[src/rtl/wb_pkg.sv]
// Shared definitions for the writeback stage: load funct3 codes, FSM states
// and the load legality/alignment check.
package wb_pkg;

    localparam logic [2:0] LB  = 3'b000;
    localparam logic [2:0] LH  = 3'b001;
    localparam logic [2:0] LW  = 3'b010;
    localparam logic [2:0] LD  = 3'b011;
    localparam logic [2:0] LBU = 3'b100;
    localparam logic [2:0] LHU = 3'b101;
    localparam logic [2:0] LWU = 3'b110;

    typedef logic [1:0] state_t;
    localparam state_t IDLE  = 2'd0;
    localparam state_t WAIT  = 2'd1;
    localparam state_t DRAIN = 2'd2;

    // True when the load exists for this XLEN and its address is naturally aligned.
    function automatic logic ld_ok(input int unsigned xlen, input logic [2:0] sel,
                                   input logic [2:0] off);
        logic ok;
        ok = 1'b0;
        case (sel)
            LB, LBU: ok = 1'b1;
            LH, LHU: ok = ~off[0];
            LW:      ok = (off[1:0] == 2'b00);
            LWU:     ok = (xlen == 64) && (off[1:0] == 2'b00);
            LD:      ok = (xlen == 64) && (off == 3'b000);
            default: ok = 1'b0;
        endcase
        return ok;
    endfunction

endpackage

[src/rtl/load_extract.sv]
// Selects the addressed byte/half/word/dword of a read word and extends it
// according to the load type.
module load_extract
    import wb_pkg::*;
#(
    parameter  int unsigned XLEN = 32,
    localparam int unsigned OW   = $clog2(XLEN / 8)
) (
    input  logic [XLEN-1:0] rdata_i,
    input  logic [2:0]      ld_sel_i,
    input  logic [OW-1:0]   addr_lo_i,
    output logic [XLEN-1:0] ext_c
);

    logic [XLEN-1:0] sh;

    always_comb begin
        sh    = rdata_i >> {addr_lo_i, 3'b000};
        ext_c = '0;
        case (ld_sel_i)
            LB:      ext_c = XLEN'($signed(sh[7:0]));
            LH:      ext_c = XLEN'($signed(sh[15:0]));
            LW:      ext_c = XLEN'($signed(sh[31:0]));
            LBU:     ext_c = XLEN'(sh[7:0]);
            LHU:     ext_c = XLEN'(sh[15:0]);
            LWU:     ext_c = XLEN'(sh[31:0]);
            LD:      ext_c = sh;
            default: ext_c = '0;
        endcase
    end

endmodule

[src/rtl/wb_stage_pipe.sv]
// Registered writeback stage: retires ALU results next cycle, holds loads
// until the data-memory response, and supports flush and misalign reporting.
module wb_stage_pipe
    import wb_pkg::*;
#(
    parameter  int unsigned XLEN = 32,
    parameter  int unsigned NREG = 32,
    localparam int unsigned AW   = $clog2(NREG),
    localparam int unsigned OW   = $clog2(XLEN / 8)
) (
    input  logic            clk,
    input  logic            rst,
    input  logic            in_valid_i,
    output logic            in_ready_o,
    input  logic [AW-1:0]   wa_i,
    input  logic            we_i,
    input  logic [XLEN-1:0] wdata_i,
    input  logic            ld_en_i,
    input  logic [2:0]      ld_sel_i,
    input  logic [OW-1:0]   addr_lo_i,
    input  logic            flush_i,
    input  logic            dmem_rvalid_i,
    input  logic [XLEN-1:0] dmem_rdata_i,
    output logic            rf_we_o,
    output logic [AW-1:0]   rf_wa_o,
    output logic [XLEN-1:0] rf_wdata_o,
    output logic            misalign_o
);

    state_t          state_q, state_d;
    logic [AW-1:0]   wa_q, wa_d;
    logic [2:0]      sel_q, sel_d;
    logic [OW-1:0]   off_q, off_d;
    logic            rf_we_q, rf_we_d;
    logic [AW-1:0]   rf_wa_q, rf_wa_d;
    logic [XLEN-1:0] rf_wdata_q, rf_wdata_d;
    logic            misalign_q, misalign_d;
    logic [XLEN-1:0] ld_data_c;

    load_extract #(.XLEN(XLEN)) u_extract (
        .rdata_i   (dmem_rdata_i),
        .ld_sel_i  (sel_q),
        .addr_lo_i (off_q),
        .ext_c     (ld_data_c)
    );

    always_comb begin
        state_d    = state_q;
        wa_d       = wa_q;
        sel_d      = sel_q;
        off_d      = off_q;
        rf_we_d    = 1'b0;
        rf_wa_d    = rf_wa_q;
        rf_wdata_d = rf_wdata_q;
        misalign_d = 1'b0;
        case (state_q)
            IDLE: begin
                if (in_valid_i && !flush_i) begin
                    if (!ld_en_i) begin
                        rf_we_d    = we_i && (wa_i != '0);
                        rf_wa_d    = wa_i;
                        rf_wdata_d = wdata_i;
                    end else if (!ld_ok(XLEN, ld_sel_i, 3'(addr_lo_i))) begin
                        misalign_d = 1'b1;
                    end else begin
                        state_d = WAIT;
                        wa_d    = wa_i;
                        sel_d   = ld_sel_i;
                        off_d   = addr_lo_i;
                    end
                end
            end
            WAIT: begin
                // A flush in the response cycle still consumes the response.
                if (dmem_rvalid_i) begin
                    state_d = IDLE;
                    if (!flush_i) begin
                        rf_we_d    = (wa_q != '0);
                        rf_wa_d    = wa_q;
                        rf_wdata_d = ld_data_c;
                    end
                end else if (flush_i) begin
                    state_d = DRAIN;
                end
            end
            DRAIN: begin
                if (dmem_rvalid_i) begin
                    state_d = IDLE;
                end
            end
            default: state_d = IDLE;
        endcase
    end

    always_ff @(posedge clk or posedge rst) begin
        if (rst) begin
            state_q    <= IDLE;
            wa_q       <= '0;
            sel_q      <= '0;
            off_q      <= '0;
            rf_we_q    <= 1'b0;
            rf_wa_q    <= '0;
            rf_wdata_q <= '0;
            misalign_q <= 1'b0;
        end else begin
            state_q    <= state_d;
            wa_q       <= wa_d;
            sel_q      <= sel_d;
            off_q      <= off_d;
            rf_we_q    <= rf_we_d;
            rf_wa_q    <= rf_wa_d;
            rf_wdata_q <= rf_wdata_d;
            misalign_q <= misalign_d;
        end
    end

    assign in_ready_o = (state_q == IDLE);
    assign rf_we_o    = rf_we_q;
    assign rf_wa_o    = rf_wa_q;
    assign rf_wdata_o = rf_wdata_q;
    assign misalign_o = misalign_q;

endmodule

[config.mk]
export PLATFORM = ihp-sg13g2
export DESIGN_NAME = wb_stage_pipe
export DESIGN_NICKNAME = d
export VERILOG_FILES = /design/src/rtl/wb_pkg.sv /design/src/rtl/load_extract.sv /design/src/rtl/wb_stage_pipe.sv
export SDC_FILE = /design/constraint.sdc
export NUM_CORES = 1
export LEC_CHECK = 0
export BUFFER_PORTS_ARGS = -buffer_cell sg13g2_buf_4
export CORE_MARGIN = 22
export CORE_UTILIZATION = 50
export CTS_CLUSTER_DIAMETER = 120
export DETAILED_ROUTE_END_ITERATION = 8
export PLACE_DENSITY = 0.86
export SYNTH_ARGS = -nofsm -noshare
export SYNTH_HDL_FRONTEND = slang
export SYNTH_SLANG_ARGS = --single-unit
[constraint.sdc]
create_clock -name clk -period 3.4 [get_ports clk]
set_input_delay 0.68 -clock clk [delete_from_list [all_inputs] [get_ports clk]]
set_output_delay 0.68 -clock clk [all_outputs]
set_load 0.02 [all_outputs]
---- Yosys cells after proc, flatten, opt, wreduce, memory -nomap -nowiden ----
Cells that the tools add are included.
word-level totals
  register bits after elaboration ......... 51
  input bits .............................. 81
cells by class
  eq/ne operators ......................... 20
  shift operators ......................... 1
  mux-type cells .......................... 31
  bitwise logic cells ..................... 1
  reduce and logical (&&, ||, !) cells .... 16
operators with widths
  operator                                                                 number
  32-bit case mux with 5 select lines                                      1
  32-bit two-way mux                                                       4
  32-bit case mux with 2 select lines                                      1
  32-bit by 5-bit right shift with 32-bit output                           1
  5-bit two-way mux                                                        4
  3-bit equality test, second input constant                               5
  2-bit two-way mux                                                        6
  1-bit two-way mux                                                        11
  5-bit case mux with 2 select lines                                       1
  5-bit AND reduction                                                      2
  5-bit nonzero test                                                       2
  3-bit by 2-bit equality test with 1-bit output, second input constant    3
  2-bit inequality test, second input constant                             4
  3-bit by 1-bit equality test with 1-bit output, second input constant    2
  3-bit logical NOT                                                        2
  2-bit by 1-bit inequality test with 1-bit output, second input constant  3
  2-bit case mux with 3 select lines                                       1
  2-bit logical NOT                                                        2
  4-bit AND reduction                                                      1
  2-bit OR reduction                                                       2
  3-bit inequality test, second input constant                             1
  1-bit case mux with 3 select lines                                       1
  3-bit OR reduction                                                       1
  2-bit by 1-bit equality test with 1-bit output, second input constant    1
  6 further kinds                                                          7

---- Depth between registers and ports, before layout ----
Gate-level depths: netlist of the first run.
  word-level depth ........................ 10
  depth in mapped cells ................... 6
  depth with buffers taken out ............ 4

---- Modules after synthesis ----
From an unflattened synthesis of the first run, not the netlist that was laid out.
unflattened totals
  cell total of the unflattened synthesis .. 324
  area, all modules ....................... 6237.3 µm²
modules (own cells, without submodules)
  module         times used  cells an instance  area each (µm²)  seq. area each (µm²)
  wb_stage_pipe  1           173                4494.3           2498.4
  load_extract   1           151                1743.1           0.0

---- Worst setup path before layout of the first run ----
Ideal clock, no wire load.
  kind .................................... input to register
  start ................................... input in_valid_i
  end ..................................... register rf_wdata_q[16], in the netlist rf_wdata_o[16]
  library setup time ...................... 136 ps
  arrival ................................. 1348 ps
  required time ........................... 3264 ps
  setup slack ............................. 1916 ps
  stages .................................. 6
  buffers on the path ..................... 2
  cell sequence ........................... nor2b_1 a21oi_2 nor2_1 buf_4 buf_2 a221oi_1
on the way
  longest elaborated chain between the ends .. 3
ends and longest elaborated chain
  item                                                               RTL line              text
  from (decl)                                                        wb_stage_pipe.sv:13   input logic in_valid_i,
  1-bit logical AND                                                  wb_stage_pipe.sv:58   if (in_valid_i && !flush_i) begin
  2-bit by 1-bit inequality test with 1-bit output (no source line)  n/a
  5-bit AND reduction (no source line)                               n/a
  to (signal assigned)                                               wb_stage_pipe.sv:112  rf_wdata_q <= rf_wdata_d;
  to (decl)                                                          wb_stage_pipe.sv:36   logic [XLEN-1:0] rf_wdata_q, rf_wdata_d;
Every way passes these cells.
A chain may end at the register's enable or synchronous reset.

---- Worst setup path in the final report of the first run ----
  start ................................... input in_valid_i
  end ..................................... register rf_wdata_q[28], in the netlist rf_wdata_o[28]
The elaborated chain is that of the path after synthesis.

==> run metrics, run 1 <==
outcome=complete, no violations; RSZ-0062 raised after global routing=no; f_max=0.5718 GHz; Max Clock Skew=0.007729 ns; Num CTS Buffers=9; chip width=roughly 150 um; Synth Net Count=slightly below 400; Setup Buffers After CTS=0; Initial Utilization=51.99%; DRC Markers=0; final WL=14940 um; count of different cell masters after synthesis=29; PortBufs=120; Main synth FF type=dfrbpq_1; period utilization=between 50% and 60%; setup tns final=0 ns; max-fanout violation count=0; static leakage=about 260 nW; vias per cell=about 6.4; DP Wirelength=~12000 um; Area Growth Syn to Fin=34.58%; DR iter-0 viols=~230; share of layout cells above drive strength 1=about 29%; Max Cap Violations=0; crit-path max FO=8; cell breakdown of the critical path=buf_4 > nor2b_1 > a21oi_2 > nor2_1 > buf_1 > buf_1 > buf_1 > a221oi_1; worst hold path type=flop to flop; CP max stage delay=between 0.2 and 0.25 ns; Max Root-Sink Buffers=2; Std-Cell Rows=27; Initial DRT Pass Iterations=4; PwrDens=around 250 nW/um2; clock slew seen by the registers of the worst setup and hold paths=0.05 ns; final worst slack=1.651 ns; clk sink count=51; synth warn=1; max_slew headroom=a little under nine tenths; most frequent cells in the layout=buf_4 (129), mux2_1 (59), dfrbpq_1 (51), a21oi_1 (45), buf_1 (35); hold_buf cts=0; final hold violations=0; cell type of the slowest stage on the worst timing path=buf_1; total track usage=under 10%; drt wl/cell=roughly 32 um; n_diodes=0; most common cell after layout, fill and taps aside=buf_4; CTS tree=built; Yosys reg bits=51; Worst EP arrival=between 1.5 and 2 ns; synthesized area=5577 um2; Core Area=approximately 11000 um2; DIE HEIGHT=between 100 and 150 um; ANT nets after route=0; Post-CTS Resized=0; Syn Area/Cell=approximately 18 um2; Worst setup SP type=input port; vias in the first global route=a little over 3000; Gate Count Post-Synth=between 300 and 400; I/O pin count=~120; total global routing overflow=0; Slew @ Worst Pin=around 0.37 ns; critical path type=input port to flop; element type at the critical path end=flop; final net count=541; Peak supply drop=between 0.003 and 0.004 V; largest net degree at the start of global routing=9; Worst-Skew Late Latency=between 0.2 and 0.25 ns; num tapcells=0; vias after detailed routing=approximately 3000; sequential fraction of the synthesis area=44.80%; root buffer cell=buf_4; H-tree Lvls=3; die area=around 22000 um2; final worst path period need=roughly 1.7 ns; Setup-failing EPs final=0; post-place setup slack=roughly 1.4 ns; RePlAce Congestion=0.5396; initial antenna violation count=0; Req. time, crit path=~3.5 ns; Crit path top cell by count=buf_1; global-route wire length before repair=~22000 um; Final Max Tran Viols=0
==> cells in the mapped netlist, types with 3 or more instances <==
cell	n	area share [%]
mux2_1	59	19
nand3_1	9	1.5
a22oi_1	8	1.6
a221oi_1	16	4.2
and2_1	3	0.49
dfrbpq_1	51	45
buf_2	6	0.98
nand2_1	17	2.2
o21ai_1	19	3.1
inv_1	4	0.39
nor2b_1	10	1.6
nand2b_1	11	1.8
nor2_1	26	3.4
buf_1	13	1.7
a21oi_1	45	7.3
==> sequential cells by signal (all words and copies together) (netlist names) <==
name,flops
rf_we_o,1
off_q,2
sel_q,3
wa_q,5
rf_wa_o,5
misalign_o,1
rf_wdata_o,32
state_q,2
==> per-layer routing <==
metal	routed length (um)	up-vias	GRT usage (%)
Metal4	372	0	0
Metal3	6486	74	13.62
Metal2	8076	1404	24.15
Metal5	0	-	0
Metal1	-	1493	-
==> critical path: cells and delay by family <==
kind            cells  cell delay, ns
buf+inv             4            0.70
simple gates        2            0.25
compound gates      2            0.21
==> power breakdown <==
part / total (W) / switching (W) / internal (W)
combinational: 0.000600 / 0.000278 / 0.000322
clock: 0.000235 / 0.000133 / 0.000102
sequential: 0.00105 / 0.0000659 / 0.000980
==> final timing paths <==
kind	from	to	slack [ns]	cells after the start
max in group asynchronous	rst	rf_wa_o[4]	2.09	4
hold / removal	rf_wdata_o[1]	rf_wdata_o[1]	0.30	2
hold reg to reg	rf_wdata_o[1]	rf_wdata_o[1]	0.30	2
setup / recovery	in_valid_i	rf_wdata_o[28]	1.65	8
setup reg to reg	off_q[0]	rf_wdata_o[28]	1.83	7
min in group asynchronous	rst	rf_wdata_o[28]	0.75	2
==> final cells by class <==
type | count | area, um2
fillers | 490 | 3222
multi-input cells | 238 | 2825
flip-flops and latches | 51 | 2498
repair buffers | 155 | 1996
clock buffers | 9 | 130.6
inverters | 5 | 29.03
clock inverters | 5 | 27.22
==> per-stage QoR <==
step | util (%) | std cells | area [um2] | total power, W | hold WS [ns]
final | 69.96 | 463 | 7506 | 0.001881 | 0.2950
after floorplan | - | 317 | 5577 | 0.001392 | 0.3068
after CTS | 69.96 | 463 | 7506 | 0.001885 | 0.2965
after global routing | 69.96 | 463 | 7506 | 0.001961 | 0.3075
after detailed placement | 68.49 | 449 | 7348 | 0.001654 | 0.2796
after global placement | 68.49 | 449 | 7348 | 0.001638 | 0.2792
==> cell families (layout without fill, tap and decap cells) <==
family | Yosys count | after routing | synth area share [%]
AO/OA/AOI/OAI | 92 | 92 | 17.11
AND/OR/NAND/NOR | 85 | 85 | 12.98
multiplexers | 61 | 61 | 20.56
flip-flops | 51 | 51 | 44.80
buffers and inverters | 28 | 174 | 4.555
(Power assumes the default switching activity.)
==> run 2: changes to the inputs <==
Clock period 3.4 ns to 1.65 ns, I/O delays scaled along.
==> run metrics, run 2 (synthesis results as in run 1) <==
switching share of power=between 20% and 30%; Max Root-Sink Buffers=2; largest net degree at the start of global routing=9; Worst Hold Endpoint=state_q[1]; final worst path period need=between 1 and 1.5 ns; DP Wirelength=approximately 12000 um; most frequent cells in the layout=buf_4 (129), mux2_1 (59), dfrbpq_1 (51), a21oi_1 (45), buf_1 (41); Placed Area=about 7400 um2; Std-Cell Rows=27; element type at the critical path end=flop; Initial DRT Pass Iterations=4; final hold violations=0; outcome=complete, no violations; Worst-Skew Late Latency=between 0.2 and 0.25 ns; FF-to-FF setup slack=slightly above 0.3 ns; FF-to-FF End=rf_wdata_o[24]; Clock power frac=between 10% and 20%; max-fanout violation count=0; Worst setup SP type=flop; Max Clock Skew=0.007826 ns; DR iter-0 viols=approximately 200; vias after detailed routing=2947; worst hold path type=input port to flop; final WL=approximately 15000 um; period utilization=approximately four fifths; clock slew seen by the registers of the worst setup and hold paths=0.05 ns; H-tree Lvls=3; Logic pwr share=between 30% and 40%; die area=22380 um2; total global routing overflow=0; footprint of the multi-input gates=around 2800 um2; clk sink count=slightly above 50; vias in the first global route=approximately 3000; I/O pin count=approximately 120; DRC Markers=0; RePlAce Congestion=between 0.5 and 0.6; Max Cap Violations=0; hold path startpoint=dmem_rvalid_i; n_diodes=0; Metal3 wire length=~6500 um; global-route wire length before repair=21460 um; fill count=492; Slew @ Worst Pin=between 0.4 and 0.5 ns; RSZ-0062 raised after global routing=no; hold_buf cts=0; share of power burned in registers=~56%; root buffer cell=buf_4; max reg flops=32; max_slew headroom=about 83%; Req. time, crit path=roughly 1.7 ns; final net count=550; DIE HEIGHT=roughly 150 um; Area Growth Syn to Fin=35.85%; crit-path max FO=8; static leakage=~260 nW; sw power=0.0009789 W; WL Metal4=between 600 and 700 um; share of layout cells above drive strength 1=28.81%; FF-to-FF path depth=5; Setup-failing EPs final=0; Peak supply drop=0.004756 V; RR Startpoint=off_q[1]; initial antenna violation count=0; Setup Buffers After CTS=0; Initial Utilization=51.99%; Final Max Tran Viols=0; setup tns final=0 ns; Register Area=approximately 2500 um2; PortBufs=120; Core Area=10730 um2; critical path type=flop to flop; ANT nets after route=0; internal power=just under 0.003 W; most common cell after layout, fill and taps aside=buf_4; Post-CTS Resized=0; num tapcells=0; CTS tree=built; total track usage=about 8.9%; vias per cell=6.244; Hold Path Stages=2; PwrDens=just over 500 nW/um2; Design Power=0.003877 W; chip width=about 150 um; Metal2 wire length=~7600 um; Num CTS Buffers=9; post-route cell area=about 7600 um2; Worst EP arrival=roughly 1.4 ns; drt wl/cell=roughly 31 um; Finished Core Util=a little over two thirds; f_max=around 0.75 GHz
run 2: cell types whose count changed in the layout (fill, tap and decap cells not counted):
cell / change
buf_1: +6
buf_2: +3
run 2: cell type report:
class                           instances  share of cell area, %
Sequential cell                        51                  32.97
Clock buffer                            9                  1.724
Multi-Input combinational cell        238                  37.28
Timing Repair Buffer                  164                  27.27
Inverter                                5                 0.3831
Clock inverter                          5                 0.3592
run 2: metal layers:
metal / global-route usage (%) / share of wire, %
Metal4: 0.3155 / 4.3
Metal5: 0 / 0
Metal2: 22.86 / 52
Metal3: 13.69 / 44
run 2: per-stage QoR:
| stage | std cells | hold WS [ns] | worst slack [ns] |
|---|---|---|---|
| 5_1_grt | 472 | 0.2191 | 0.2386 |
| 2_1_floorplan | 317 | 0.3068 | 0.2198 |
| 3_3_place_gp | 458 | 0.2778 | 0.3421 |
| 6_report | 472 | 0.2457 | 0.3078 |
| 4_1_cts | 472 | 0.2375 | 0.3283 |
| 3_5_place_dp | 458 | 0.2769 | 0.2798 |
run 2: how the worst max path moves through the flow:
stage            startpoint              to  slack [ns]  cells after the start
4_1_cts            off_q[1]  rf_wdata_o[31]        0.33                      5
6_report           off_q[1]  rf_wdata_o[24]        0.31                      5
2_1_floorplan           rst      misalign_o        0.22                      1
5_1_grt            off_q[0]  rf_wdata_o[10]        0.24                      6
3_5_place_dp    ld_sel_i[2]         wa_q[2]        0.28                      6
3_3_place_gp   addr_lo_i[1]         wa_q[0]        0.34                      6
run 2: worst max-delay path, cell delays in order (launching register included):
cell and delay [ns]:
dfrbpq_1 0.27, inv_2 0.16, mux4_1 0.25, a21oi_2 0.13, buf_1 0.18, a221oi_1 0.20
run 2: power groups by stage:
stage	sequential (W)	clock, W	combinational, W
detailed placement	0.00218	0	0.00123
floorplan	0.00226	0	0.000610
CTS	0.00216	0.000489	0.00124
global route	0.00218	0.000534	0.00132
global placement	0.00217	0	0.00121
finish	0.00216	0.000484	0.00123
==> run 3: changes to the inputs <==
Clock period 1.65 ns to 1.29 ns, I/O delays scaled along.
==> run metrics, run 3 (synthesis results as in run 1) <==
Final Max Tran Viols=0; Setup-failing EPs final=0; final worst path period need=1.215 ns; FF-to-FF End=rf_wdata_o[29]; critical path type=flop to flop; RSZ-0062 raised after global routing=no; PortBufs=120; PwrDens=647.2 nW/um2; ANT nets after route=0; total global routing overflow=0; RePlAce Congestion=~0.54; CTS tree=built; die area=approximately 22000 um2; FF-to-FF setup slack=between 0.07 and 0.08 ns; f_max=slightly above 0.8 GHz; drt wl/cell=30.85 um; DRC Markers=0; DP Wirelength=roughly 12000 um; final WL=about 15000 um; RR Startpoint=off_q[0]; largest net degree at the start of global routing=9; DR iter-0 viols=~220; share of layout cells above drive strength 1=30.64%; Worst Setup EP=rf_wdata_o[29]; most frequent cells in the layout=buf_4 (131), mux2_1 (59), dfrbpq_1 (50), a21oi_1 (45), buf_1 (42); final hold violations=0; Req. time, crit path=roughly 1.4 ns; hold path startpoint=dmem_rvalid_i; Num CTS Buffers=9; Worst EP arrival=between 1 and 1.5 ns; cell type of the slowest stage on the worst timing path=dfrbpq_2; Initial DRT Pass Iterations=4; Metal2 wire length=between 7000 and 8000 um; total track usage=under 10%; vias in the first global route=approximately 3200; chip width=between 100 and 150 um; WP depth=6; Critical path origin=off_q[0]; num tapcells=0; Initial Utilization=between 50% and 60%; outcome=complete, no violations; setup tns final=0 ns; max reg flops=32; static leakage=about 260 nW; Register Area=2500 um2; Metal3 wire length=~6600 um; CP bufs+invs=2; # placed instances=464; Slew @ Worst Pin=between 0.3 and 0.4 ns; final net count=~560; root buffer cell=buf_4; period utilization=between 90% and 100%; CP delay by family, top=compound AO/OA/AOI/OAI gates; Max Root-Sink Buffers=2; I/O pin count=around 120; Area Growth Syn to Fin=38.39%; H-tree Lvls=3; crit-path max FO=8; n_diodes=0; initial antenna violation count=0; most common cell after layout, fill and taps aside=buf_4; Peak supply drop=approximately 0.0057 V; Max Clock Skew=a little under 0.006 ns; vias per cell=roughly 6.3; vias after detailed routing=3047; clock slew seen by the registers of the worst setup and hold paths=roughly 0.050 ns; CP max stage delay=0.22 ns; WL Metal4=roughly 460 um; global-route wire length before repair=around 22000 um; DIE HEIGHT=approximately 150 um; max_slew headroom=about 90%; max-fanout violation count=0; footprint of the multi-input gates=roughly 2800 um2; element type at the critical path end=flop; Core Area=10730 um2; FF-to-FF path depth=6; clk sink count=51; worst hold path type=input port to flop; Worst setup SP type=flop; Worst-Skew Late Latency=~0.24 ns; fill count=470; Max Cap Violations=0; Std-Cell Rows=27; Layout Cells excl Fill=between 400 and 500; cell breakdown of the critical path=buf_2 > nor2b_1 > mux4_1 > a21oi_2 > buf_1 > a221oi_1
## run 3: cell count changes in the layout (fill, tap and decap cells not counted)
cell / before / now
dfrbpq_2: 0 / 1
dfrbpq_1: 51 / 50
buf_2: 3 / 9
inv_2: 1 / 2
buf_1: 41 / 42
inv_1: 9 / 8
buf_4: 129 / 131
buf_8: 0 / 2
## run 3: report_power, final
part           switching (W)  internal [W]  total [W]
clock network       0.000356      0.000269   0.000625
logic               0.000732      0.000874    0.00161
registers           0.000180       0.00258    0.00276
## run 3: cell type report
| type | instances | share of cell area [%] |
|---|---|---|
| multi-input cells | 238 | 36.60 |
| flip-flops and latches | 51 | 32.39 |
| repair buffers | 175 | 28.56 |
| clock buffers | 9 | 1.693 |
| inverters | 5 | 0.3996 |
| clock inverters | 5 | 0.3526 |
## run 3: stage by stage
stage,hold WS (ns),power (W),util [%],setup slack (ns),instance area [um2]
after floorplan,0.3068,0.003665,-,0.2029,5579
after global placement,0.2789,0.004341,70.10,0.08019,7521
after detailed placement,0.2807,0.004380,70.10,0.03366,7521
after CTS,0.1482,0.004990,71.57,0.02296,7679
after global routing,0.1373,0.005188,71.94,0.006379,7718
final,0.1566,0.004995,71.94,0.07470,7718
## run 3: worst min-delay path by stage
stage | end | slack, ns | cells past startpoint
2_1_floorplan | wa_q[4] | 0.31 | 1
3_3_place_gp | rf_wdata_o[0] | 0.28 | 2
3_5_place_dp | rf_wdata_o[22] | 0.28 | 2
4_1_cts | rf_we_o | 0.15 | 2
5_1_grt | state_q[1] | 0.14 | 2
6_report | state_q[1] | 0.16 | 2
## run 3: what timing repair did
action                     4_1_cts  5_1_grt
setup buffers                    0        5
setup endpoints to repair        0       15
gates resized for setup          0        2
hold buffers                     0        0
## run 3: per-layer routing
| layer | up-vias | GRT usage [%] | share of wire (%) |
|---|---|---|---|
| Metal5 | - | 0 | 0 |
| Metal4 | 0 | 0.08414 | 3.1 |
| Metal1 | 1537 | - | - |
| Metal2 | 1433 | 23.08 | 52 |
| Metal3 | 77 | 13.91 | 44 |
